$ cat src/rtl/mem_port_arbiter.sv
// Grants the serial memory TX channel to one of N clients (zero-cycle on an idle channel, frozen while locked)
// and routes RX replies to their issuers via an ordered ID FIFO; a full FIFO withholds tx_command_valid.
module mem_port_arbiter #(
    parameter int NUM_CLIENTS     = 2,
    parameter int IO_BITS         = 2,
    parameter int CMD_BITS        = 3,
    parameter int MAX_OUTSTANDING = 7,
    parameter int RR_MODE         = 0,
    parameter int DEFAULT_CLIENT  = 0,
    localparam int CW = (NUM_CLIENTS > 2) ? $clog2(NUM_CLIENTS) : 1
) (
    input  logic                            clk,
    input  logic                            reset,
    input  logic [NUM_CLIENTS-1:0]          cl_tx_command_valid,
    input  logic [NUM_CLIENTS*CMD_BITS-1:0] cl_tx_command,
    input  logic [NUM_CLIENTS*IO_BITS-1:0]  cl_tx_data,
    input  logic [NUM_CLIENTS-1:0]          cl_reply_wanted,
    input  logic [NUM_CLIENTS-1:0]          cl_reserve,
    output logic                            tx_command_valid,
    output logic [CMD_BITS-1:0]             tx_command,
    output logic [IO_BITS-1:0]              tx_data,
    input  logic                            tx_command_started,
    input  logic                            tx_active,
    input  logic                            tx_data_next,
    input  logic                            tx_done,
    input  logic                            rx_started,
    input  logic                            rx_active,
    input  logic                            rx_sbs_valid,
    input  logic                            rx_data_valid,
    input  logic                            rx_done,
    output logic [NUM_CLIENTS-1:0]          cl_tx_command_started,
    output logic [NUM_CLIENTS-1:0]          cl_tx_active,
    output logic [NUM_CLIENTS-1:0]          cl_tx_data_next,
    output logic [NUM_CLIENTS-1:0]          cl_tx_done,
    output logic [NUM_CLIENTS-1:0]          cl_rx_started,
    output logic [NUM_CLIENTS-1:0]          cl_rx_active,
    output logic [NUM_CLIENTS-1:0]          cl_rx_sbs_valid,
    output logic [NUM_CLIENTS-1:0]          cl_rx_data_valid,
    output logic [NUM_CLIENTS-1:0]          cl_rx_done,
    output logic [CW-1:0]                   grant_id,
    output logic [3:0]                      outstanding,
    output logic                            fifo_full,
    output logic                            rx_orphan
);

    localparam int PW = (MAX_OUTSTANDING > 1) ? $clog2(MAX_OUTSTANDING) : 1;
    localparam logic [CW-1:0] DEF_ID    = CW'(DEFAULT_CLIENT);
    localparam logic [PW-1:0] LAST_SLOT = PW'(MAX_OUTSTANDING - 1);

    logic [NUM_CLIENTS-1:0] want;
    logic [NUM_CLIENTS-1:0] gnt_sel;
    logic [NUM_CLIENTS-1:0] head_sel;
    logic [CW-1:0]          grant_q;
    logic [CW-1:0]          rr_ptr_q;
    logic [CW-1:0]          sel_id;
    logic [CW-1:0]          head_id;
    logic                   locked;
    logic                   found;
    int                     idx;
    logic                   valid_sel;
    logic                   reply_sel;

    logic [CW-1:0]          fifo_mem [MAX_OUTSTANDING];
    logic [PW-1:0]          wr_ptr_q;
    logic [PW-1:0]          rd_ptr_q;
    logic [3:0]             count_q;
    logic                   fifo_empty;
    logic                   push;
    logic                   pop;

    assign want   = cl_tx_command_valid | cl_reserve;
    assign locked = tx_active | cl_reserve[grant_q];

    // Round robin scans upward from the last started client, so the pointer itself is tried last.
    always_comb begin
        sel_id = DEF_ID;
        found  = 1'b0;
        idx    = 0;
        if (RR_MODE != 0) begin
            for (int k = 1; k <= NUM_CLIENTS; k++) begin
                idx = int'(rr_ptr_q) + k;
                if (idx >= NUM_CLIENTS) idx = idx - NUM_CLIENTS;
                if (!found && want[CW'(idx)]) begin
                    sel_id = CW'(idx);
                    found  = 1'b1;
                end
            end
        end else begin
            for (int i = 0; i < NUM_CLIENTS; i++) begin
                if (want[i]) sel_id = CW'(i);
            end
        end
    end

    assign grant_id = locked ? grant_q : sel_id;

    always_comb begin
        gnt_sel    = '0;
        head_sel   = '0;
        tx_command = '0;
        tx_data    = '0;
        valid_sel  = 1'b0;
        reply_sel  = 1'b0;
        for (int i = 0; i < NUM_CLIENTS; i++) begin
            gnt_sel[i]  = (grant_id == CW'(i));
            head_sel[i] = !fifo_empty && (head_id == CW'(i));
            if (grant_id == CW'(i)) begin
                tx_command = cl_tx_command[i*CMD_BITS +: CMD_BITS];
                tx_data    = cl_tx_data[i*IO_BITS +: IO_BITS];
                valid_sel  = cl_tx_command_valid[i];
                reply_sel  = cl_reply_wanted[i];
            end
        end
    end

    assign tx_command_valid = valid_sel & ~fifo_full;

    assign cl_tx_command_started = {NUM_CLIENTS{tx_command_started}} & gnt_sel;
    assign cl_tx_active          = {NUM_CLIENTS{tx_active}}          & gnt_sel;
    assign cl_tx_data_next       = {NUM_CLIENTS{tx_data_next}}       & gnt_sel;
    assign cl_tx_done            = {NUM_CLIENTS{tx_done}}            & gnt_sel;

    assign cl_rx_started    = {NUM_CLIENTS{rx_started}}    & head_sel;
    assign cl_rx_active     = {NUM_CLIENTS{rx_active}}     & head_sel;
    assign cl_rx_sbs_valid  = {NUM_CLIENTS{rx_sbs_valid}}  & head_sel;
    assign cl_rx_data_valid = {NUM_CLIENTS{rx_data_valid}} & head_sel;
    assign cl_rx_done       = {NUM_CLIENTS{rx_done}}       & head_sel;

    // Reply-ID FIFO: a push into an empty FIFO only becomes the head on the following cycle.
    assign fifo_empty  = (count_q == 4'd0);
    assign fifo_full   = (count_q == 4'(MAX_OUTSTANDING));
    assign outstanding = count_q;
    assign head_id     = fifo_mem[rd_ptr_q];
    assign pop         = rx_done & ~fifo_empty;
    assign push        = tx_command_started & reply_sel & (~fifo_full | pop);

    always_ff @(posedge clk) begin
        if (push) fifo_mem[wr_ptr_q] <= grant_id;
    end

    always_ff @(posedge clk or posedge reset) begin
        if (reset) begin
            grant_q   <= DEF_ID;
            rr_ptr_q  <= DEF_ID;
            wr_ptr_q  <= '0;
            rd_ptr_q  <= '0;
            count_q   <= 4'd0;
            rx_orphan <= 1'b0;
        end else begin
            if (!locked) grant_q <= sel_id;
            if (tx_command_started) rr_ptr_q <= grant_id;
            if (push) wr_ptr_q <= (wr_ptr_q == LAST_SLOT) ? '0 : wr_ptr_q + PW'(1);
            if (pop) rd_ptr_q <= (rd_ptr_q == LAST_SLOT) ? '0 : rd_ptr_q + PW'(1);
            case ({push, pop})
                2'b10:   count_q <= count_q + 4'd1;
                2'b01:   count_q <= count_q - 4'd1;
                default: count_q <= count_q;
            endcase
            if (rx_started && fifo_empty) rx_orphan <= 1'b1;
        end
    end

endmodule

$ cat config.mk
export PLATFORM = ihp-sg13g2
export DESIGN_NAME = mem_port_arbiter
export DESIGN_NICKNAME = d
export VERILOG_FILES = /design/src/rtl/mem_port_arbiter.sv
export SDC_FILE = /design/constraint.sdc
export NUM_CORES = 1
export LEC_CHECK = 0
export ABC_AREA = 1
export BUFFER_PORTS_ARGS = -buffer_cell sg13g2_buf_2
export CAP_MARGIN = 40
export CORE_MARGIN = 35
export CORE_UTILIZATION = 53
export DETAILED_ROUTE_END_ITERATION = 6
export GPL_TIMING_DRIVEN = 0
export PLACE_DENSITY = 0.87
export SLEW_MARGIN = 15
export SYNTH_ARGS = -nofsm -noshare
export SYNTH_HDL_FRONTEND = slang
export SYNTH_SLANG_ARGS = --single-unit
$ cat constraint.sdc
create_clock -name clk -period 2.4 [get_ports clk]
set_input_delay 0.48 -clock clk [delete_from_list [all_inputs] [get_ports clk]]
set_output_delay 0.48 -clock clk [all_outputs]
set_load 0.05 [all_outputs]
==> impl_results.md, run 1 <==
* WL/cell at approximately 24 µm
* Total routed wirelength at 5.77 mm
* Final Setup Violations at 0
* Die Height at 134 µm
* Clock tree root buffer cell: buf_2
* Row cnt at 16
* Die Wd at around 130 µm
* Core box area at around 3900 µm²
* Synth-to-Final Area Change at 29.5%
* Reg area at 931 µm²
* Yosys reg bits at 19
* Initial Util at 56.2%
* Required @ worst endpoint at 1.92 ns
* CTS Buffer Depth at 2
* Sequential area share after synthesis at 42.9%
* Die area at 17,900 µm²
* Metal4 WL at 39 µm
* # diodes at 0
* Register-to-register setup slack at 0.98 ns
* Clock skew at 0.00723 ns
* WHS Endpoint: rx_orphan
* RSZ-0062 raised after global routing: false
* Reg-to-Reg Start: grant_q
* Worst min-delay path category: flip-flop to flip-flop
* Clock-pin slew on the worst setup and hold paths at 0.06 ns
* Final ANT Viol Nets at 0
* Hold Crit Depth at 1
* Synth top area cells: dfrbpq_1 (43%), nor2_1 (11%), nand2_1 (8.4%)
* Status: completed
* F_max at 514 MHz
* Syn Area/Cell at 13.0 µm²
* CTS tree: built
* Later-pin clock latency in the skew report at 0.19 ns
* Yosys warning total at 1
* Iteration-0 DRC Markers at 46
* DR WL Metal3 at about 3.3 mm
* Critical path launch point type: input pin
* Worst path arrival time at roughly 1.5 ns
* Reg2Reg Depth at 13
* Fillers at 200
* Fraction of layout cells with a size suffix above 1 at 28.7%
* Hold Crit Start: rx_orphan
* Final TNS setup at 0 ns
* Final min period at 1.95 ns
* Vias post-DR at 1,201
* DRC viols at 0
* CTS resizes at 0
* Number of global-route vias before repair at 1,187
* Area leader, netlist: dfrbpq_1
* Post-DP HPWL at 5.07 mm
* I/O Pins at 58
* Fin. Hold Viols at 0
* Max-cap violations at 0
* CTS Sinks at 19
* Clock H-tree levels at 2
* Well Taps at 0
* Pwr Total at 1.62 mW
* # Post-CTS Setup Buffers at 0
* GRT overflow at 0
* Via density at 5.00
* Tcrit/Tclk final at 81.1%
* Top-count cell post-synth: nor2_1
* Post-synth top area share at a little over two fifths
* Nets at roughly 270
* DRT Metal2 WL at between 2 and 2.5 mm
* Initial antenna violation count at 0
* Gr usage total at approximately 4.3%
* VDD IR max at roughly 0.0031 V
* Final GP Congestion at ~0.61
* Max-slew headroom at 90.5%
* Max FO, Critical Path at 8
* Mapped Area at 2170 µm²
* Lkg Pwr at a little under 80 nW
* Cells after synthesis at 167
* Area of the multi-input gates at around 1100 µm²
* Critical Path End Type: output port
* Worst Path Class, Setup: input pin to output port
* PortBufs at 57
* Actual slew at the worst max-slew pin at 0.237 ns
* Power density cells at 577 nW/µm²
* Max-fanout violation count at 0
* CTS Buf Count at 5
* Capture point of the worst reg-to-reg path: outstanding[3]
* Max Slew Vio Count at 0
* Post-synth top flop: dfrbpq_1
* Largest net degree at the start of global routing at 9
* Crit. Startpoint: cl_reserve[1]
* Synth top cells by count: nor2_1 (33), inv_1 (28), nand2_1 (25)
* First-pass DRT Iterations at 4
* Global-route wire length before repair at 8.21 mm
* Cts hold-fix bufs at 0
* Distinct cells, synth at 24
state kept, by name (all words and copies together), names as in the netlist:
| signal | cells |
|---|---|
| rd_ptr_q | 3 |
| wr_ptr_q | 3 |
| fifo_mem | 7 |
| rx_orphan | 1 |
| outstanding | 4 |
| grant_q | 1 |
kinds of logic (layout without fill, tap and decap cells):
logic type,after synthesis,count (layout),synth area share [%]
AOI/OAI and AO/OA,21,21,9.37
xor gates and xnor gates,3,3,2.01
buffers and inverters,30,97,7.87
DFF,19,19,42.9
muxes,5,5,4.18
other,1,7,0.335
and+or+nand+nor,88,88,33.3
through the flow:
step | setup WS, ns | std cells | hold WS [ns] | utilization (%) | cell area [µm²]
6_report | 0.453 | 240 | 0.293 | 72.7 | 2810
3_5_place_dp | 0.452 | 234 | 0.279 | 71.4 | 2760
3_3_place_gp | 0.637 | 230 | 0.273 | 70.7 | 2730
4_1_cts | 0.453 | 240 | 0.296 | 72.7 | 2810
2_1_floorplan | 0.473 | 173 | 0.266 | - | 2210
5_1_grt | 0.386 | 240 | 0.308 | 72.7 | 2810
layout make-up:
| cell class | instances | share of cell area [%] |
|---|---|---|
| flip-flops and latches | 19 | 33.1 |
| inverters | 29 | 5.81 |
| multi-input cells | 117 | 37.7 |
| repair buffers | 61 | 19.4 |
| clock inverters | 1 | 0.194 |
| clock buffers | 5 | 1.61 |
| plain buffers | 1 | 0.258 |
| tie cells | 7 | 1.81 |
cells in the final DEF (no fill, tap or decap), drive strengths merged:
cell type / n
buf: 67
nor2: 34
inv: 30
nand2: 28
dfrbpq: 19
o21ai: 14
nand3: 13
tiehi: 7
nand2b: 5
mux2: 5
a21oi: 4
nor3: 3
xnor2: 3
a22oi: 2
nand4: 1
nor4: 1
and3: 1
a21o: 1
nor2b: 1
nand3b: 1
worst max-delay path, stage by stage:
cell and delay, ns:
buf_2 0.06, nor2_1 0.06, nand2_1 0.08, nand2_2 0.06, buf_1 0.19, buf_1 0.14
buf_1 0.18, nor2_1 0.06, buf_2 0.15
routing by layer:
layer	vias up	global-route usage, %	part of all wire [%]
Metal3	8	8.80	57
Metal1	682	-	-
Metal4	0	0	0.68
Metal2	511	8.33	42
Metal5	-	0	0
worst max path at each step:
stage                             to  slack, ns  cells after the start
detailed placement     cl_tx_done[1]       0.45                      9
CTS                    cl_tx_done[1]       0.45                      9
finish                 cl_tx_done[1]       0.45                      9
global placement       cl_tx_done[1]       0.64                      8
floorplan           tx_command_valid       0.47                      3
global route           cl_tx_done[1]       0.39                      9
report_power, final:
group	switching, mW	total (mW)	internal (mW)
combinational	0.554	0.801	0.247
clock	0.0664	0.109	0.0427
sequential	0.0835	0.709	0.626
total	0.704	1.62	0.915
Note: power is estimated with default switching activity, not from simulation.
==> inputs of run 2 (changes only) <==
Settings changed: CORE_UTILIZATION 53 to 49, PLACE_DENSITY 0.87 to 0.81.
Clock period 2.4 ns to 1.9 ns, I/O delays scaled along.
==> run 2 against run 1 <==
  * Sequential power rose by 26%
  * Clock power rose by 29%
  * Total power rose by 27%
  * Die area rose by 3.9%
  * Clock skew rose by 0.00097 ns
  * Worst setup slack got worse by 0.32 ns
  * Critical path depth did not move
  * Cell area did not move
  * Sequential share of layout area did not move
  * Via count rose by 7.4%
  * Register-to-register slack got worse by 0.55 ns
  * Clock-buffer cell count did not move
==> impl_results.md, run 2 (same netlist as run 1, synthesis figures left out) <==
* Initial antenna violation count at 0
* Highest-count cells in the layout ignoring fill and taps: buf_2 (62), nor2_1 (33), inv_1 (29)
* Largest Register: fifo_mem
* Power density cells at 732 nW/µm²
* Iteration-0 DRC Markers at a little under 60
* RSZ-0062 raised after global routing: false
* I/O Pins at 58
* GRT Metal2 Usage at about 9.0%
* Largest net degree at the start of global routing at 9
* Critical path launch point type: input pin
* Global-route wire length before repair at 8.99 mm
* CTS tree: built
* Clock-pin slew on the worst setup and hold paths at 0.06 ns
* Final GP Congestion at 0.649
* Worst Path Class, Setup: input pin to output port
* CTS Buf Count at 5
* F_max at 565 MHz
* Worst path slowest cell: buf_1
* Clock tree root buffer cell: buf_2
* Synth-to-Final Area Change at 29.5%
* Final TNS setup at 0 ns
* Initial Util at 54.1%
* Worst min-delay path category: flip-flop to flip-flop
* Metal4 usage at 0%
* WHS Endpoint: rx_orphan
* Tcrit/Tclk final at 93.1%
* Final hold slack at 0.296 ns
* Metal4 WL at roughly 52 µm
* Vias post-DR at 1,290
* Most used cell, CP: buf_1
* # Post-CTS Setup Buffers at 0
* Register-to-register setup slack at 0.43 ns
* Largest register FFs at 7
* Lkg Pwr at 85.6 nW
* Status: completed
* Final ANT Viol Nets at 0
* Max incr delay on CP at 0.19 ns
* Worst path arrival time at 1.39 ns
* Cts hold-fix bufs at 0
* Dpl cells at 234
* Clock H-tree levels at 2
* WL/cell at 25.9 µm
* GRT overflow at 0
* Hold Crit Start: rx_orphan
* Well Taps at 0
* Gr usage total at under 10%
* Metal3 usage at 9.21%
* PortBufs at 57
* Max-fanout violation count at 0
* Number of global-route vias before repair at roughly 1.3k
* CTS resizes at 0
* Max Slew Vio Count at 0
* Row cnt at 16
* Max-slew headroom at approximately nine tenths
* Max-cap violations at 0
* Clock skew at 0.00821 ns
* Post-DP HPWL at 5.45 mm
* Via density at between 5 and 6
* Core box area at roughly 4000 µm²
* Fillers at 230
* Final min period at 1.77 ns
* Later-pin clock latency in the skew report at 0.19 ns
* CP top delay family: buffers and inverters
* Most Used Layer, Global Route: Metal3
* # diodes at 0
* CTS Sinks at 19
* CTS Buffer Depth at 2
* Worst-path cell chain: buf_2, nor2_1, nand2_1, nand2_2, buf_1, buf_1, buf_1, nor2_1, buf_2
* Max FO, Critical Path at 8
* Reg-to-Reg Start: grant_q
* Total routed wirelength at 6.21 mm
* Nets at around 270
* DR WL Metal3 at 3.57 mm
* Non-filler cells, final at 240
* Reg2Reg Depth at 12
* VDD IR max at 0.00689 V
* Crit. Startpoint: cl_reserve[1]
* Die Wd at 137 µm
* Hold Crit Depth at 1
* Capture point of the worst reg-to-reg path: outstanding[3]
* DRT Metal2 WL at 2.59 mm
* Most common cell after layout, fill and taps aside: buf_2
* Fin. Hold Viols at 0
* Actual slew at the worst max-slew pin at 0.248 ns
* First-pass DRT Iterations at 4
* Die area at approximately 19,000 µm²
* Fraction of layout cells with a size suffix above 1 at 28.7%
* Final Setup Violations at 0
* Required @ worst endpoint at 1.52 ns
* Critical Path End Type: output port
* DRC viols at 0
* WP buf/inv at 5
* Die Height at between 100 and 150 µm
## run 2: layer usage
layer	share of wire, %	up-vias
Metal1	-	684
Metal2	42	592
Metal3	57	14
Metal4	0.84	0
Metal5	0	-
## run 2: metrics by stage
step	setup slack, ns	area [µm²]	util, %	power, mW
floorplan	0.0734	2210	-	1.62
global placement	0.342	2730	68.1	1.89
detailed placement	0.110	2760	68.8	1.93
CTS	0.110	2810	70.1	2.07
global route	0.0484	2810	70.1	2.18
finish	0.131	2810	70.1	2.06
## run 2: how the worst max path moves through the flow
| stage | slack, ns | endpoint | cells past startpoint |
|---|---|---|---|
| after floorplan | 0.07 | tx_command_valid | 3 |
| final | 0.13 | cl_tx_done[1] | 9 |
| after global placement | 0.34 | outstanding[3] | 14 |
| after CTS | 0.11 | cl_tx_done[1] | 9 |
| after global routing | 0.05 | cl_tx_done[1] | 10 |
| after detailed placement | 0.11 | cl_tx_done[1] | 9 |
## run 2: layout make-up
type	count	area, µm²	area share, %
buffer	1	7.26	0.258
clock buffer	5	45.4	1.61
clock inverter	1	5.44	0.194
inverter	29	163	5.81
multi-input combinational	117	1060	37.7
sequential	19	931	33.1
tie	7	50.8	1.81
timing repair buffer	61	546	19.4
## run 2: power breakdown
part,internal [mW],switching (mW)
sequential,0.790,0.106
combinational,0.312,0.708
clock,0.0540,0.0870
total,1.16,0.901
==> inputs of run 3 (changes only) <==
Settings changed: CORE_UTILIZATION 49 to 50, CTS_BUF_LIST set to sg13g2_buf_4, PLACE_DENSITY 0.81 to 0.83.
==> run 3 against run 2 <==
  * Non-clock buffer count is the same
  * Critical path type unchanged
  * Combinational power is essentially flat
  * Sequential power is essentially flat
  * Worst hold slack lost 0.0053 ns
  * Cell area grew 0.97%
  * Largest power group unchanged
  * Sequential share of layout area shrank 0.32 points
  * Clock-buffer cell count is the same
  * Routed wire length grew 0.19%
  * Register-to-register slack is essentially flat
  * Die area shrank 0.98%
==> impl_results.md, run 3 (same netlist as run 1, synthesis figures left out) <==
* Final min period at 1.82 ns
* Iteration-0 DRC Markers at 61
* PortBufs at 57
* Largest register FFs at 7
* CTS Buffer Depth at 2
* Tcrit/Tclk final at 95.8%
* Reg2Reg Depth at 13
* CTS Sinks at 19
* Initial antenna violation count at 0
* Max-cap violations at 0
* Actual slew at the worst max-slew pin at 0.275 ns
* WL/cell at 25.9 µm
* Worst-path cell chain: buf_2, nor2_1, nand2_1, nand2_2, buf_1, buf_1, buf_1, nor2_1, buf_2
* Later-pin clock latency in the skew report at 0.18 ns
* Worst path arrival time at 1.44 ns
* Final hold slack at 0.291 ns
* Capture point of the worst reg-to-reg path: outstanding[3]
* Worst path slowest cell: buf_1
* Max incr delay on CP at 0.20 ns
* Final GP Congestion at ~0.64
* Clock skew at 0.00433 ns
* Max FO, Critical Path at 8
* Synth-to-Final Area Change at 30.8%
* Core box area at 3980 µm²
* Register-to-register setup slack at 0.43 ns
* Final Setup Violations at 0
* Max-slew headroom at 89.0%
* Most used cell, CP: buf_1
* Critical Path End Type: output port
* Worst Path Class, Setup: input pin to output port
* F_max at 549 MHz
* RSZ-0062 raised after global routing: false
* Largest Register: fifo_mem
* Reg-to-Reg Start: grant_q
* CTS resizes at 0
* Final TNS setup at 0 ns
* Die Wd at 136 µm
* Row cnt at 16
* Power density cells at 745 nW/µm²
* GRT overflow at 0
* Final ANT Viol Nets at 0
* Worst min-delay path category: flip-flop to flip-flop
* Post-DP Area at 2760 µm²
* I/O Pins at 58
* Initial Util at 54.5%
* Highest-count cells in the layout ignoring fill and taps: buf_2 (57), nor2_1 (33), inv_1 (29)
* Lkg Pwr at between 80 and 90 nW
* Number of global-route vias before repair at ~1.3k
* Gr usage total at 4.56%
* Total routed wirelength at 6.22 mm
* Die Height at 136 µm
* Dpl cells at 234
* Final Cell Area at between 2000 and 3000 µm²
* # diodes at 0
* Status: completed
* Well Taps at 0
* Cts hold-fix bufs at 0
* Hold Crit Start: rx_orphan
* Fin. Hold Viols at 0
* CTS Buf Count at 5
* Max-fanout violation count at 0
* DRC viols at 0
* Non-filler cells, final at 240
* Clock-pin slew on the worst setup and hold paths at 0.04 ns
* Largest net degree at the start of global routing at 9
* Fillers at ~210
* Critical path launch point type: input pin
* Fraction of layout cells with a size suffix above 1 at 28.7%
* Max Slew Vio Count at 0
* Vias post-DR at 1,282
* Clock tree root buffer cell: buf_4
* Most common cell after layout, fill and taps aside: buf_2
* Hold Crit Depth at 1
* Global-route wire length before repair at 8.83 mm
* # Post-CTS Setup Buffers at 0
* Required @ worst endpoint at 1.52 ns
* Nets at 268
* CTS tree: built
* Clock H-tree levels at 2
* First-pass DRT Iterations at 4
* WHS Endpoint: rx_orphan
* Via density at 5.34
* VDD IR max at ~0.004 V
* Post-DP HPWL at roughly 5.5 mm
* Fin util at 71.3%
* Die area at approximately 18,000 µm²
==> run 3: cell types whose count changed in the layout (fill, tap and decap cells not counted) <==
cell | previous run | this run
buf_2 | 62 | 57
buf_4 | 0 | 5
==> run 3: final cells by class <==
type                            instances  area (µm²)  area share, %
Buffer                                  1        7.26          0.256
Clock buffer                            5        72.6           2.56
Clock inverter                          1        5.44          0.192
Timing Repair Buffer                   61         546           19.3
Multi-Input combinational cell        117        1060           37.4
Sequential cell                        19         931           32.8
Inverter                               29         163           5.76
Tie cell                                7        50.8           1.79
==> run 3: report_power, final <==
part / switching, mW / internal, mW / total, mW
Sequential: 0.106 / 0.793 / 0.899
Clock: 0.0886 / 0.0982 / 0.187
Combinational: 0.715 / 0.312 / 1.03
==> run 3: worst max-delay path, delay by kind of cell <==
kind	cells	cell delay (ns)
and+or+nand+nor	4	0.31
buffers and inverters	5	0.75
==> run 3: routing by layer <==
layer / routed length, µm / up-vias / track usage [%]
Metal1: - / 682 / -
Metal2: 2680 / 578 / 9.33
Metal3: 3440 / 22 / 8.91
Metal4: 99 / 0 / 0
Metal5: 0 / - / 0
==> run 3: worst max-delay path by stage <==
stage | startpoint | end | slack [ns] | depth (start not counted)
final | cl_tx_command_valid[1] | cl_tx_done[1] | 0.08 | 9
after global routing | cl_tx_command_valid[1] | cl_tx_command_started[1] | 0.03 | 9
after CTS | cl_tx_command_valid[1] | cl_tx_command_started[1] | 0.1 | 9
after detailed placement | cl_tx_command_valid[1] | cl_tx_command_started[1] | 0.10 | 9
after global placement | tx_active | outstanding[3] | 0.33 | 14
after floorplan | outstanding[0] | tx_command_valid | 0.07 | 3
==> run 3: per-stage QoR <==
step | power [mW] | setup slack (ns)
finish | 2.11 | 0.0796
global route | 2.24 | 0.0288
CTS | 2.13 | 0.0955
detailed placement | 1.94 | 0.102
global placement | 1.89 | 0.332
floorplan | 1.62 | 0.0734
